<file path="src/rtl/trisc_pkg.sv">
// trisc_pkg
//   Shared definitions for the TRISC memory responder.
//   - DEF_ADDR_W / DEF_DATA_W : default address and data widths (16 x 8 RAM)
//   - mem_state_e             : access protocol states seen by trisc_mem
package trisc_pkg;

    localparam int DEF_ADDR_W = 4;
    localparam int DEF_DATA_W = 8;

    // Two-cycle access protocol: *1 is the strobe-held cycle, *2 is the
    // one-cycle done state in which the result (RdValid / WrDone) is visible.
    typedef enum logic [2:0] {
        IDLE = 3'd0,
        RD1  = 3'd1,
        RD2  = 3'd2,
        WR1  = 3'd3,
        WR2  = 3'd4
    } mem_state_e;

    // Busy covers the cycles where the access has started but not completed.
    function automatic logic state_is_busy(input mem_state_e st);
        return (st == RD1) || (st == WR1);
    endfunction

endpackage

</file>
<file path="src/rtl/trisc_ram16x8.sv">
// trisc_ram16x8
//   Plain storage array for the TRISC memory responder. No reset: contents
//   survive Reset so a loaded program is kept.
//   Ports:
//     clk        in   write clock
//     acc_we     in   access-path write enable (store from the datapath)
//     acc_addr   in   access-path write address (MAR)
//     acc_data   in   access-path write data
//     prog_we    in   program-load write enable
//     prog_addr  in   program-load write address
//     prog_data  in   program-load write data
//     raddr      in   read address
//     rdata      out  asynchronous read data at raddr
module trisc_ram16x8
    import trisc_pkg::*;
#(
    parameter int ADDR_W = DEF_ADDR_W,
    parameter int DATA_W = DEF_DATA_W
) (
    input  logic              clk,
    input  logic              acc_we,
    input  logic [ADDR_W-1:0] acc_addr,
    input  logic [DATA_W-1:0] acc_data,
    input  logic              prog_we,
    input  logic [ADDR_W-1:0] prog_addr,
    input  logic [DATA_W-1:0] prog_data,
    input  logic [ADDR_W-1:0] raddr,
    output logic [DATA_W-1:0] rdata
);

    localparam int DEPTH = 1 << ADDR_W;

    logic [DATA_W-1:0] mem [DEPTH];

    // Single write port. The controller only enables prog_we in IDLE and
    // acc_we in WR1, so the two never collide; the access path wins anyway.
    always_ff @(posedge clk) begin
        if (acc_we) begin
            mem[acc_addr] <= acc_data;
        end else if (prog_we) begin
            mem[prog_addr] <= prog_data;
        end
    end

    assign rdata = mem[raddr];

endmodule

</file>
<file path="src/rtl/trisc_mem.sv">
// trisc_mem
//   Memory responder for the TRISC datapath. Owns the MAR and enforces the
//   two-cycle strobe protocol of the control FSM; the storage lives in
//   trisc_ram16x8.
//   Ports:
//     SysClock  in   system clock, rising edge
//     Reset     in   synchronous active-high reset
//     LdMar     in   load MAR from MarAddr
//     MarAddr   in   MAR source (PC or IR operand)
//     RdEn      in   read strobe, held two cycles
//     WrEn      in   write strobe, held two cycles
//     WrData    in   store data
//     ProgWe    in   program-load write (IDLE only)
//     ProgAddr  in   program-load address
//     ProgData  in   program-load data
//     RdData    out  last completed read word
//     RdValid   out  one-cycle pulse when RdData updates
//     WrDone    out  one-cycle pulse after a write commits
//     Busy      out  high in RD1 / WR1
//     Err       out  sticky protocol error, cleared by Reset only
module trisc_mem
    import trisc_pkg::*;
#(
    parameter int ADDR_W = DEF_ADDR_W,
    parameter int DATA_W = DEF_DATA_W
) (
    input  logic              SysClock,
    input  logic              Reset,
    input  logic              LdMar,
    input  logic [ADDR_W-1:0] MarAddr,
    input  logic              RdEn,
    input  logic              WrEn,
    input  logic [DATA_W-1:0] WrData,
    input  logic              ProgWe,
    input  logic [ADDR_W-1:0] ProgAddr,
    input  logic [DATA_W-1:0] ProgData,
    output logic [DATA_W-1:0] RdData,
    output logic              RdValid,
    output logic              WrDone,
    output logic              Busy,
    output logic              Err
);

    mem_state_e        state;
    logic [ADDR_W-1:0] mar;
    logic              rd_q;
    logic              wr_q;
    logic [DATA_W-1:0] ram_rdata;
    logic              acc_we;
    logic              prog_we;
    logic              strobe_clash;

    // Reset gates both write enables so an access interrupted by Reset
    // never commits.
    assign acc_we  = (state == WR1) && WrEn && !Reset;
    assign prog_we = (state == IDLE) && ProgWe && !Reset;

    // One strobe rising while the other is already high is a protocol
    // violation; the access already under way is left to finish.
    assign strobe_clash = (RdEn && !rd_q && WrEn) || (WrEn && !wr_q && RdEn);

    // Moore output from state only.
    assign Busy = state_is_busy(state);

    trisc_ram16x8 #(
        .ADDR_W (ADDR_W),
        .DATA_W (DATA_W)
    ) u_ram (
        .clk       (SysClock),
        .acc_we    (acc_we),
        .acc_addr  (mar),
        .acc_data  (WrData),
        .prog_we   (prog_we),
        .prog_addr (ProgAddr),
        .prog_data (ProgData),
        .raddr     (mar),
        .rdata     (ram_rdata)
    );

    always_ff @(posedge SysClock) begin
        if (Reset) begin
            state   <= IDLE;
            mar     <= '0;
            RdData  <= '0;
            RdValid <= 1'b0;
            WrDone  <= 1'b0;
            Err     <= 1'b0;
            rd_q    <= 1'b0;
            wr_q    <= 1'b0;
        end else begin
            rd_q    <= RdEn;
            wr_q    <= WrEn;
            RdValid <= 1'b0;
            WrDone  <= 1'b0;

            if (strobe_clash) begin
                Err <= 1'b1;
            end

            // MAR must stay stable while an access is in its first cycle.
            if (LdMar) begin
                if (state_is_busy(state)) begin
                    Err <= 1'b1;
                end else begin
                    mar <= MarAddr;
                end
            end

            // Program loads are only legal while the bus is idle; the write
            // itself is gated by prog_we.
            if (ProgWe && (state != IDLE)) begin
                Err <= 1'b1;
            end

            case (state)
                IDLE: begin
                    if (RdEn && WrEn) begin
                        Err <= 1'b1;
                    end else if (RdEn) begin
                        state <= RD1;
                    end else if (WrEn) begin
                        state <= WR1;
                    end
                end
                RD1: begin
                    if (RdEn) begin
                        RdData  <= ram_rdata;
                        RdValid <= 1'b1;
                        state   <= RD2;
                    end else begin
                        Err   <= 1'b1;
                        state <= IDLE;
                    end
                end
                WR1: begin
                    if (WrEn) begin
                        WrDone <= 1'b1;
                        state  <= WR2;
                    end else begin
                        Err   <= 1'b1;
                        state <= IDLE;
                    end
                end
                RD2, WR2: begin
                    // Done states: a held strobe chains straight into the
                    // next access, giving one word every two cycles.
                    if (RdEn) begin
                        state <= RD1;
                    end else if (WrEn) begin
                        state <= WR1;
                    end else begin
                        state <= IDLE;
                    end
                end
                default: state <= IDLE;
            endcase
        end
    end

endmodule
</file>
<file path="config.mk">
export PLATFORM = ihp-sg13g2
export DESIGN_NAME = trisc_mem
export DESIGN_NICKNAME = d
export VERILOG_FILES = /design/src/rtl/trisc_pkg.sv /design/src/rtl/trisc_ram16x8.sv /design/src/rtl/trisc_mem.sv
export SDC_FILE = /design/constraint.sdc
export NUM_CORES = 1
export LEC_CHECK = 0
export ABC_AREA = 1
export BUFFER_PORTS_ARGS = -buffer_cell sg13g2_buf_4
export CAP_MARGIN = 40
export CELL_PAD_IN_SITES_DETAIL_PLACEMENT = 1
export CELL_PAD_IN_SITES_GLOBAL_PLACEMENT = 1
export CORE_ASPECT_RATIO = 0.7
export CORE_MARGIN = 22
export CORE_UTILIZATION = 48
export CTS_CLUSTER_DIAMETER = 40
export DETAILED_ROUTE_END_ITERATION = 8
export PLACE_DENSITY = 0.87
export SYNTH_ARGS = -nofsm -noshare
export SYNTH_HDL_FRONTEND = slang
export SYNTH_SLANG_ARGS = --single-unit
</file>
<file path="constraint.sdc">
create_clock -name SysClock -period 1.4 [get_ports SysClock]
set_input_delay 0 -clock SysClock [delete_from_list [all_inputs] [get_ports SysClock]]
set_output_delay 0 -clock SysClock [all_outputs]
set_load 0.1 [all_outputs]
</file>
Word-level counts from Yosys, hierarchy flattened --
Memories as Yosys holds them, arrays and structs flattened. A register that Yosys moved wholly into a read port is not among the register bits. Index checks and enable logic that the tools add are counted.
Word-level totals: logic and storage cells 67, RAM bits 128, bits in registers 12, memories kept 1, output and inout bits 12, input bits 30
Operators by class: equal/unequal tests 6, reduce and logical (&&, ||, !) cells 24, muxes and demuxes 26, bitwise operators 3
Memory list:
- u_ram.mem | words 16, bits a word 8, read ports 1, clocked after Yosys merged registers in 1, write ports 1, line trisc_ram16x8.sv:33 | logic [DATA_W-1:0] mem [DEPTH];
Operators with widths (count):
- two-way mux 1 bit | 15
- two-way mux 3 bit | 4
- one-hot mux 3 bit (4 select lines) | 1
- logical AND 1 bit | 10
- two-way mux 8 bit | 1
- OR reduction 8 bit | 1
- equality test 3 x 2 -> 1 bit (second input constant) | 2
- two-way mux 2 bit | 3
- AND reduction 2 bit | 3
- OR reduction 2 bit | 3
- two-way mux 4 bit | 1
- equality test 3 x 1 -> 1 bit (second input constant) | 1
- equality test 3 bit (second input constant) | 1
- logical NOT 1 bit | 3
- logical NOT 3 bit | 1
- != test 3 bit (second input constant) | 1
- inverter 1 bit | 3
- one-hot mux 1 bit (3 select lines) | 1
- nonzero test 3 bit | 1
- logical OR 1 bit | 2
- != test 2 bit (second input constant) | 1

Logic depth before layout (Yosys ltp) --
Gate-level depths: netlist of the first run.
depth in word-level cells 10, depth in mapped cells 12, mapped depth without buffers 10

By module --
From an unflattened synthesis of the first run, not the netlist that was laid out.
Unflattened totals: cell total of the unflattened synthesis 1079, area, all modules 15400.6 um^2
By module, submodules not included:
- trisc_ram16x8 | cells an instance 975, area an instance 13678.8 um^2, times used 1, sequential area each 6270.6 um^2
- trisc_mem | cells an instance 104, area an instance 1721.9 um^2, times used 1, sequential area each 979.8 um^2

Worst setup path before layout of the first run --
Ideal clock, no wire load.
path type reg2reg, start register state[0], end memory u_ram.mem[13][0] (netlist name), arrival time 1.143 ns, data required time 1.282 ns, period minus slack after synthesis 1.261 ns, buffers on the path 4, library setup time 0.118 ns, setup slack 0.139 ns, cell stages (with the launch flop) 10, cell sequence dfrbpq_1 -> nor3_2 -> nand2_2 -> buf_4 -> buf_8 -> mux2_1 -> buf_2 -> buf_2 -> nand3_1 -> nand2_2
Between the ends: word-level cells in the longest chain between the ends 8, elaborated cells between the ends (all ways) 15, classes of those cells eq/ne: 1; mux: 8; reduce/logical: 6
RTL lines:
- start: declaration | line trisc_mem.sv:44 | mem_state_e state;
- start signal: assignment | line trisc_mem.sv:82 | state <= IDLE;
- start signal: assignment | line trisc_mem.sv:120 | state <= RD1;
- start signal: assignment | line trisc_mem.sv:122 | state <= WR1;
- logical NOT 3 bit | line trisc_mem.sv:56 | assign prog_we = (state == IDLE) && ProgWe && !Reset;
- logical AND 1 bit (2 in series) | line trisc_mem.sv:56
- two-way mux 1 bit | line trisc_ram16x8.sv:40 | end else if (prog_we) begin
- two-way mux 1 bit | line trisc_ram16x8.sv:38 | if (acc_we) begin
- two-way mux 1 bit (implied by the code) | line trisc_ram16x8.sv:41 | mem[prog_addr] <= prog_data;
- OR reduction 8 bit (no line)
- two-way mux 8 bit (no line) (tied with other cells)
- end: declaration | line trisc_ram16x8.sv:33
Several ways; a longest one is shown, not always the timed one.

Worst setup path in the final report of the first run --
start register state[0], end memory u_ram.mem[7][0] (netlist name)
Same word-level chain as after synthesis.

==> flow_results.org, run 1 <==
** Timing
- Maximum frequency from static timing analysis :: 608 MHz
- Hold WS :: ~83 ps
- In the final timing run, aggregate negative setup slack is -17,790 ps.
- At the pin with the least slew margin, the transition time is between 200 and 250 ps.
- Shortest period the worst path allows :: approximately 1600 ps
- Max-slew violation total from the final report :: 0
- Post-route fraction of the period consumed by the critical path :: 118%
- Total count of hold-check failures in the final report :: 0
- Setup repair after global routing could not meet its margin everywhere.
- Max-fanout violation count :: 1
- Max-slew headroom :: around nine tenths
- Fin worst setup slack :: -245 ps
- For the final database, setup skew stands at just under 9 ps.
- # setup viols final :: 133

** Die
- After floorplanning, the core was divided into 38 placement rows.
- The die covers ~48,000 um2.
- Die extent in x :: roughly 250 um
- Number of well taps :: 0
- Ports placed on the boundary :: between 40 and 50
- Initial Utilization :: approximately half
- The core region is around 30,000 um2.
- The die is between 150 and 200 um tall.

** Global routing
- Metal3 capacity usage during global routing :: a little under a fifth
- Global routing Metal4 resource utilization :: less than 1%
- After global routing the overflow that remains totals 0.
- Antenna violations before repair :: 0
- Fraction of Metal2 tracks used by global routing :: between 30% and 40%
- The first global-routing pass estimated 67,800 um of wire.
- Entering global routing, the biggest net connects 17 pins.
- Highest-utilization routing layer at the global route stage :: Metal2
- Global routing used ~13% of the available tracks across all layers.
- Vias in the first global route :: ~8,600

** Finish
- Layout Nets :: roughly 1,400
- Final std cells w/o fill :: between 1,000 and 1,500
- Final non-filler cell area :: 20,900 um2
- Antenna diodes :: 0
- Growth of design area from synthesis to finish :: 41.7%
- For this run, the share of the core covered by cells in the final layout is around 70%.
- The post-route netlist has between 30% and 40% of its cells at a drive strength greater than 1.

** Synthesis
- In this run, distinct cell masters in the synthesized netlist total 20.
- Sequential cell area fraction in the yosys report :: between 40% and 50%
- Post-synthesis share of cell area spent on and, or, nand and nor gates :: 39.9%
- Syn Inst Count :: 1,016
- nand2_1 is the most common cell in the netlist.
- Mean post-synth cell area :: about 15 um2
- Xor-xnor portion of the synthesized cell area :: 0%
- Compound-cell area share of the yosys netlist :: about 2.4%
- Area share of the largest cell type after synthesis :: 49.1%
- The synthesized design contains roughly 150 register bits.
- Top cell types by occurrence after synthesis :: nand2_1, nand3_1, dfrbpq_1
- After synthesis, the share of cell area in mux cells is less than 1%.
- Most area-consuming cells after synthesis :: dfrbpq_1, nand2_1, nand3_1
- Summed over all instances, the cell type with the most area after synthesis is dfrbpq_1.
- For this run, the number of Yosys warnings is 1.
- Synthesized area :: 14,800 um2
- After synthesis, the largest family of logic cells by area is simple AND/OR/NAND/NOR gates.
- Most used flip-flop cell after synthesis :: dfrbpq_1

** Route
- Wire length per cell :: around 40 um
- Number of detailed-route iterations in the first pass :: 5
- Total length of routed wires :: between 50,000 and 60,000 um
- After detailed routing, the number of remaining DRC violations is 0.
- The detail route stage leaves a number of antenna-violating nets equal to 0.
- Average vias per placed instance :: 6.71
- Total via count after detailed routing :: 9,495
- Drt first-iter violations :: 995

** CTS
- Counting every sink on the clock net gives 148.
- H-tree lvl count :: 5
- Clock latency on the worst-skew pair :: roughly 380 ps
- Clock transition at the registers of the reported paths :: 30 ps
- The clock passes through at most 3 buffers.
- Clock tree synthesis selected as its root buffer the cell buf_8.
- TritonCTS created 49 clock buffers.
- Clock tree from TritonCTS :: done

** Run status
- Run status :: finished with violations
- Violations in the final reports :: max-fanout violations, negative setup slack

** Setup path
- The largest single stage delay on the critical path is about 210 ps.
- CP Data Required Time :: 1640 ps
- In this run the worst path has a maximum fanout of 8.
- Worst setup SP type :: flop
- STA classifies the critical path endpoint as a flop.
- In this run the number of cells on the critical path is 12.
- Cells along the critical path :: nor3_2, nand2_2, buf_8, nand2_2, o21ai_1, nor2_2, buf_8, buf_8, nand2_2, buf_1, nand2_2, nand2_1
- Most numerous cell on the critical path :: nand2_2
- Buffers and inverters on the worst path :: 4
- Type of the setup path with the least slack :: flop to flop
- Counting cells, the worst reg-to-reg path comes to 12.
- STA puts the critical path data arrival time at 1880 ps.
- Critical path's slowest cell :: dfrbpq_1
- Grouping stages by cell kind, the critical path spends the most delay in simple AND/OR/NAND/NOR gates.

** Power
- The clock network burns approximately 31% of the power.
- The analysis attributes to cell leakage a power of 578 nW.
- IR analysis of the VDD net gives a maximum drop of approximately 17 mV.
- Summed over all nets, the switching power comes to around 4.4 mW.
- Cell internal power was estimated by the tool at between 10 and 15 mW.
- Combinational logic burns between 20% and 30% of the power.
- In this run, flip-flops and latches consume between 40 and 50% of the power.
- Power per cell area :: ~790 nW/um2
- Net switching fraction of the power :: between 20% and 30%
- Power consumption :: roughly 17 mW

** Place
- GP Congestion :: 0.479
- Prior to clock tree synthesis, the placed netlist has a worst setup slack of -97.4 ps.
- In this run the cell area measured after placement is about 17,000 um2.
- Inst Count DP :: around 1,300
- # port buffers :: just over 40
- After legalization and detailed placement, the total HPWL measured 27,800 um.

** Min path
- The worst hold path passes through 4 cells.
- Class of the tightest hold or removal check :: primary input to flop

** Run
- Max-cap violations in this run came to 0.
-- power groups by stage --
stage                     Clock [mW]  Combinational (mW)  Sequential, mW
after global placement             0                2.29            7.70
after global routing            5.37                3.67            7.97
final                           5.18                3.49            7.92
after CTS                       5.00                2.70            7.74
after floorplan                    0                1.59            7.68
after detailed placement           0                2.40            7.74
-- placed cells by master (no fill, tap or decap), types with 2 or more instances in the layout --
cell and instances:
nand2b_1 55, inv_1 43, nor2_2 12, inv_2 2, nand2_1 187, nand3b_1 6, nand2_2 184, a21oi_1 19
nor2_1 27, dlygate4sd3_1 20, nor2b_1 7, mux2_2 7, a21o_1 2, buf_16 19, dfrbpq_1 145, buf_8 101
buf_4 66, buf_1 75, dfrbpq_2 3, o21ai_1 16, nand3_1 227, buf_2 38, tiehi 148
-- registers in the layout, summed over array words and instances, names as in the netlist --
signal,flops
Err,1
RdData,8
RdValid,1
WrDone,1
mar,4
rd_q,1
state,3
u_ram.mem,128
wr_q,1
-- final timing paths --
check | start | to | slack (ps)
max reg2reg | state[0]$_SDFFE_PP0P_ | u_ram.mem[7][0]$_DFFE_PP_ | -250
min reg2reg | u_ram.mem[14][0]$_DFFE_PP_ | u_ram.mem[14][0]$_DFFE_PP_ | 290
min | WrData[1] | u_ram.mem[6][1]$_DFFE_PP_ | 80
max | state[0]$_SDFFE_PP0P_ | u_ram.mem[7][0]$_DFFE_PP_ | -250
-- metal layers --
layer / up-vias / wire (um)
Metal1: 4046 / -
Metal2: 4738 / 29600
Metal3: 701 / 21600
Metal4: 10 / 5690
Metal5: - / 127
-- worst reg2reg max path, stage by stage, from the launching register on --
cell	delay, ps
dfrbpq_1	210
nor3_2	160
nand2_2	170
buf_8	130
nand2_2	30
o21ai_1	120
nor2_2	130
buf_8	120
buf_8	80
nand2_2	90
buf_1	100
nand2_2	40
nand2_1	110
-- repair_timing --
item,CTS,global route
resized for setup,94,202
pin swaps,35,73
setup buffers,32,47
hold endpoints to repair,15,2
hold buffers,17,4
setup endpoints to repair,128,141
-- cells by family after synthesis --
kind of cell    after synthesis
simple gates                707
other cells                   1
buf+inv                     114
mux                           8
compound gates               38
flops                       148
-- area by class of cell --
| class | instances | area, um2 |
|---|---|---|
| fill | 1921 | 9120 |
| multi-input combinational | 753 | 6930 |
| timing repair buffer | 270 | 3910 |
| inverter | 34 | 194 |
| clock inverter | 12 | 65.3 |
| clock buffer | 49 | 1500 |
| sequential | 148 | 7260 |
| tie | 148 | 1070 |
(Power assumes the default switching activity.)
==> inputs of run 2 (changes only) <==
SETUP_SLACK_MARGIN = 0.1   (was unset)
==> run 2 against run 1 <==
The flow still finishes with violations (max-fanout violations, negative setup slack). Via count grew 5.8%. Register-to-register slack about the same. First-iteration DRC count grew 16%. Clock skew is 14 ps higher. Cell count is 2.3% higher. Critical endpoint is now WrDone$_SDFF_PP0_. Largest power group unchanged. Highest routed layer unchanged.
==> flow_results.org, run 2 (synthesis gave the netlist of run 1 again) <==
** Finish
- Fill cells :: 1,847 (-3.9%)
- Growth of design area from synthesis to finish :: 51.5%
- The final net count came to 1,466 (+2.2%).
- The number of flip-flops in the largest register came to 128 (unchanged).
- Fraction of layout cells with a size suffix above 1 :: 37.3% (+6.4 points)
- The number of standard cells in the final layout excluding fillers is 1,446 (+2.3%).
- The count of antenna diodes in the layout came to 0 (unchanged).
- Most flop-heavy register :: u_ram.mem
- In the final layout, the registers with the most flip-flops are u_ram.mem (128), RdData (8), mar (4).
- In the layout the commonest cells are nand2_2, nand3_1, tiehi, dfrbpq_1, nand2_1.
- Leading cell type in the layout, fill and taps excluded :: nand2_2

** Setup path
- Element type at the critical path end :: flop
- Type of the setup path with the least slack :: flop to flop
- The worst endpoint data arrival time was 1910 ps (+30 ps).
- CP peak stage delay :: 200 ps (about the same)
- Maximum fanout count along the critical path :: 3 (-5)
- Most numerous cell on the critical path :: buf_1
- The data required time of the critical path was 1650 ps (about the same).
- Critical path's slowest cell :: dfrbpq_2
- STA classifies the critical path startpoint as a flop.
- The signal on the critical path passes through buf_2, nand2_2, nor2b_2, nand2_2, buf_1, buf_1, buf_1, buf_1, buf_1, buf_1, buf_1, buf_1, buf_1, buf_1, buf_1, buf_1, inv_1.

** Die
- Initial Utilization :: 49.1% (unchanged)
- The x dimension of the die was 254 um (unchanged).
- The number of placed I/O pins came to 42 (unchanged).
- The vertical extent of the die is 191 um (unchanged).
- The total number of tap cells is 0 (unchanged).
- Placement Rows :: 38 (unchanged)
- The area of the placeable core is 30,100 um2 (unchanged).
- The area enclosed by the die boundary came to 48,400 um2 (unchanged).

** Timing
- Hold WS :: 9.12 ps (-74.0 ps)
- The transition at the pin with the smallest max-transition slack is 265 ps (+26.8 ps).
- The max-fanout violation count is 1 (unchanged).
- The setup violation total in the final timing report is 131 (-1.5%).
- Fin worst setup slack :: -255 ps (-9.95 ps)
- Clock skew after layout :: 22.7 ps (+13.9 ps)
- Max-slew violation total from the final report :: 0 (unchanged)
- Total count of hold-check failures in the final report :: 0 (unchanged)
- Setup repair after global routing could not meet its margin everywhere.
- The maximum achievable frequency came to 604 MHz (-0.60%).
- Aggregate negative setup slack :: -21,360 ps (-3570 ps)
- Shortest period the worst path allows :: 1660 ps (+9.95 ps)
- Max-slew headroom :: 89.4% (-1.1 points)
- Post-route fraction of the period consumed by the critical path :: 118% (+0.71 points)

** Route
- Post-route ant nets :: 0 (unchanged)
- The average wire length per cell after detail routing came to 42.8 um (+6.3%).
- Drt first-iter violations :: 1,156 (+16%)
- The via density per instance came to 6.95 (+3.4%).
- The DRC violation count after routing is 0 (unchanged).
- The sum of routed wire length over all layers is 62,000 um (+8.7%).
- The via count came to 10,000 (+5.8%).
- The length of the first detailed-routing pass in iterations was 5 (unchanged).

** Place
- Inst Count DP :: 1,259 (unchanged)
- # port buffers :: 41 (unchanged)
- DP Wirelength :: 27,800 um (unchanged)
- The weighted congestion reported at the end of routability-driven placement is 0.479 (unchanged).

** Min path
- Class of the tightest hold or removal check :: primary input to flop

** CTS
- The clock-pin slew reported for the worst setup and hold paths after clock tree synthesis was 30 ps (about the same).
- The H-tree level count came to 5 (unchanged).
- Number of clock sinks seen by CTS :: 148 (unchanged)
- TritonCTS buffer count :: 49 (unchanged)
- Master cell of the clock root buffer :: buf_8
- Clock latency on the worst-skew pair :: 390 ps (about the same)
- Number of buffers on the longest clock path :: 3 (unchanged)
- TritonCTS built the clock tree.

** Power
- The power per standard cell area came to 765 nW/um2 (-3.4%).
- The static power due to leakage is 514 nW (-11%).
- The maximum vdd drop came to 18.7 mV (+8.7%).

** Global routing
- The wire length of the first global-routing pass was 75,400 um (+11%).
- Remaining Overflow, GRT :: 0 (unchanged)
- The global-route usage over all layers is 14.2% (+1.6 points).
- Antenna violations before repair :: 0 (unchanged)
- The pin count of the biggest net entering global routing came to 17 (unchanged).
- The via count of the first global-routing pass was 9,110 (+5.7%).

** Run
- The max-cap violation count came to 0 (unchanged).

** Run status
- The final reports fail on max-fanout violations, negative setup slack.
- The run finished, with violations left.
run 2: cell types whose count changed in the layout (fill, tap and decap cells not counted), moves of 5 or more:
cell / previous run / this run
nand2_1: 187 / 131
nand2_2: 184 / 240
buf_8: 101 / 123
buf_16: 19 / 38
buf_4: 66 / 53
buf_2: 38 / 47
dlygate4sd3_1: 20 / 15
nor2_1: 27 / 22
nor2_2: 12 / 17
run 2: final cells by class:
class | instances | area [um2] | area share, %
sequential | 148 | 7260 | 32.4
multi-input combinational | 753 | 7170 | 32.0
timing repair buffer | 302 | 5110 | 22.8
clock buffer | 49 | 1500 | 6.72
tie | 148 | 1070 | 4.80
inverter | 34 | 205 | 0.916
clock inverter | 12 | 65.3 | 0.292
run 2: stage by stage:
| stage | util [%] | setup WS (ps) | power, mW | area [um2] |
|---|---|---|---|---|
| final | 74.5 | -255 | 17.1 | 22400 |
| after global routing | 74.5 | -287 | 17.5 | 22400 |
| after CTS | 68.4 | 3.62 | 15.7 | 20600 |
| after detailed placement | 56.2 | -97.4 | 10.1 | 16900 |
| after global placement | 56.2 | -47.5 | 10.0 | 16900 |
| after floorplan | - | 139 | 9.27 | 15800 |
run 2: layer usage:
| layer | vias up | routed length, um | track usage, % |
|---|---|---|---|
| Metal3 | 938 | 22600 | 19.6 |
| Metal1 | 4100 | - | - |
| Metal2 | 4977 | 30400 | 37.4 |
| Metal4 | 29 | 8650 | 2.09 |
| Metal5 | - | 279 | 0.0639 |
run 2: final timing paths:
check / startpoint / endpoint / slack (ps) / cells past startpoint
worst max-delay path: state[0]$_SDFFE_PP0P_ / WrDone$_SDFF_PP0_ / -260 / 17
worst min-delay path: WrData[5] / u_ram.mem[1][5]$_DFFE_PP_ / 9 / 4
worst max register to register: state[0]$_SDFFE_PP0P_ / WrDone$_SDFF_PP0_ / -260 / 17
worst min register to register: u_ram.mem[1][3]$_DFFE_PP_ / u_ram.mem[1][3]$_DFFE_PP_ / 290 / 2
run 2: repair_timing:
item	4_1_cts	5_1_grt
resized for setup	229	218
hold buffers	15	0
endpoints found under the setup margin	135	140
setup buffers	67	44
endpoints found under the hold margin	14	0
pin swaps	55	90
run 2: power breakdown:
part           switching, mW  internal, mW  total (mW)
Clock                   1.85          3.42        5.28
Combinational           2.19          1.69        3.88
Sequential             0.674          7.30        7.97
Total                   4.72          12.4        17.1
run 2: critical path: cells and delay by family, from the launching register on:
kind,cells,cell delay [ps]
buf+inv,14,1070
flops,1,200
simple gates,3,270
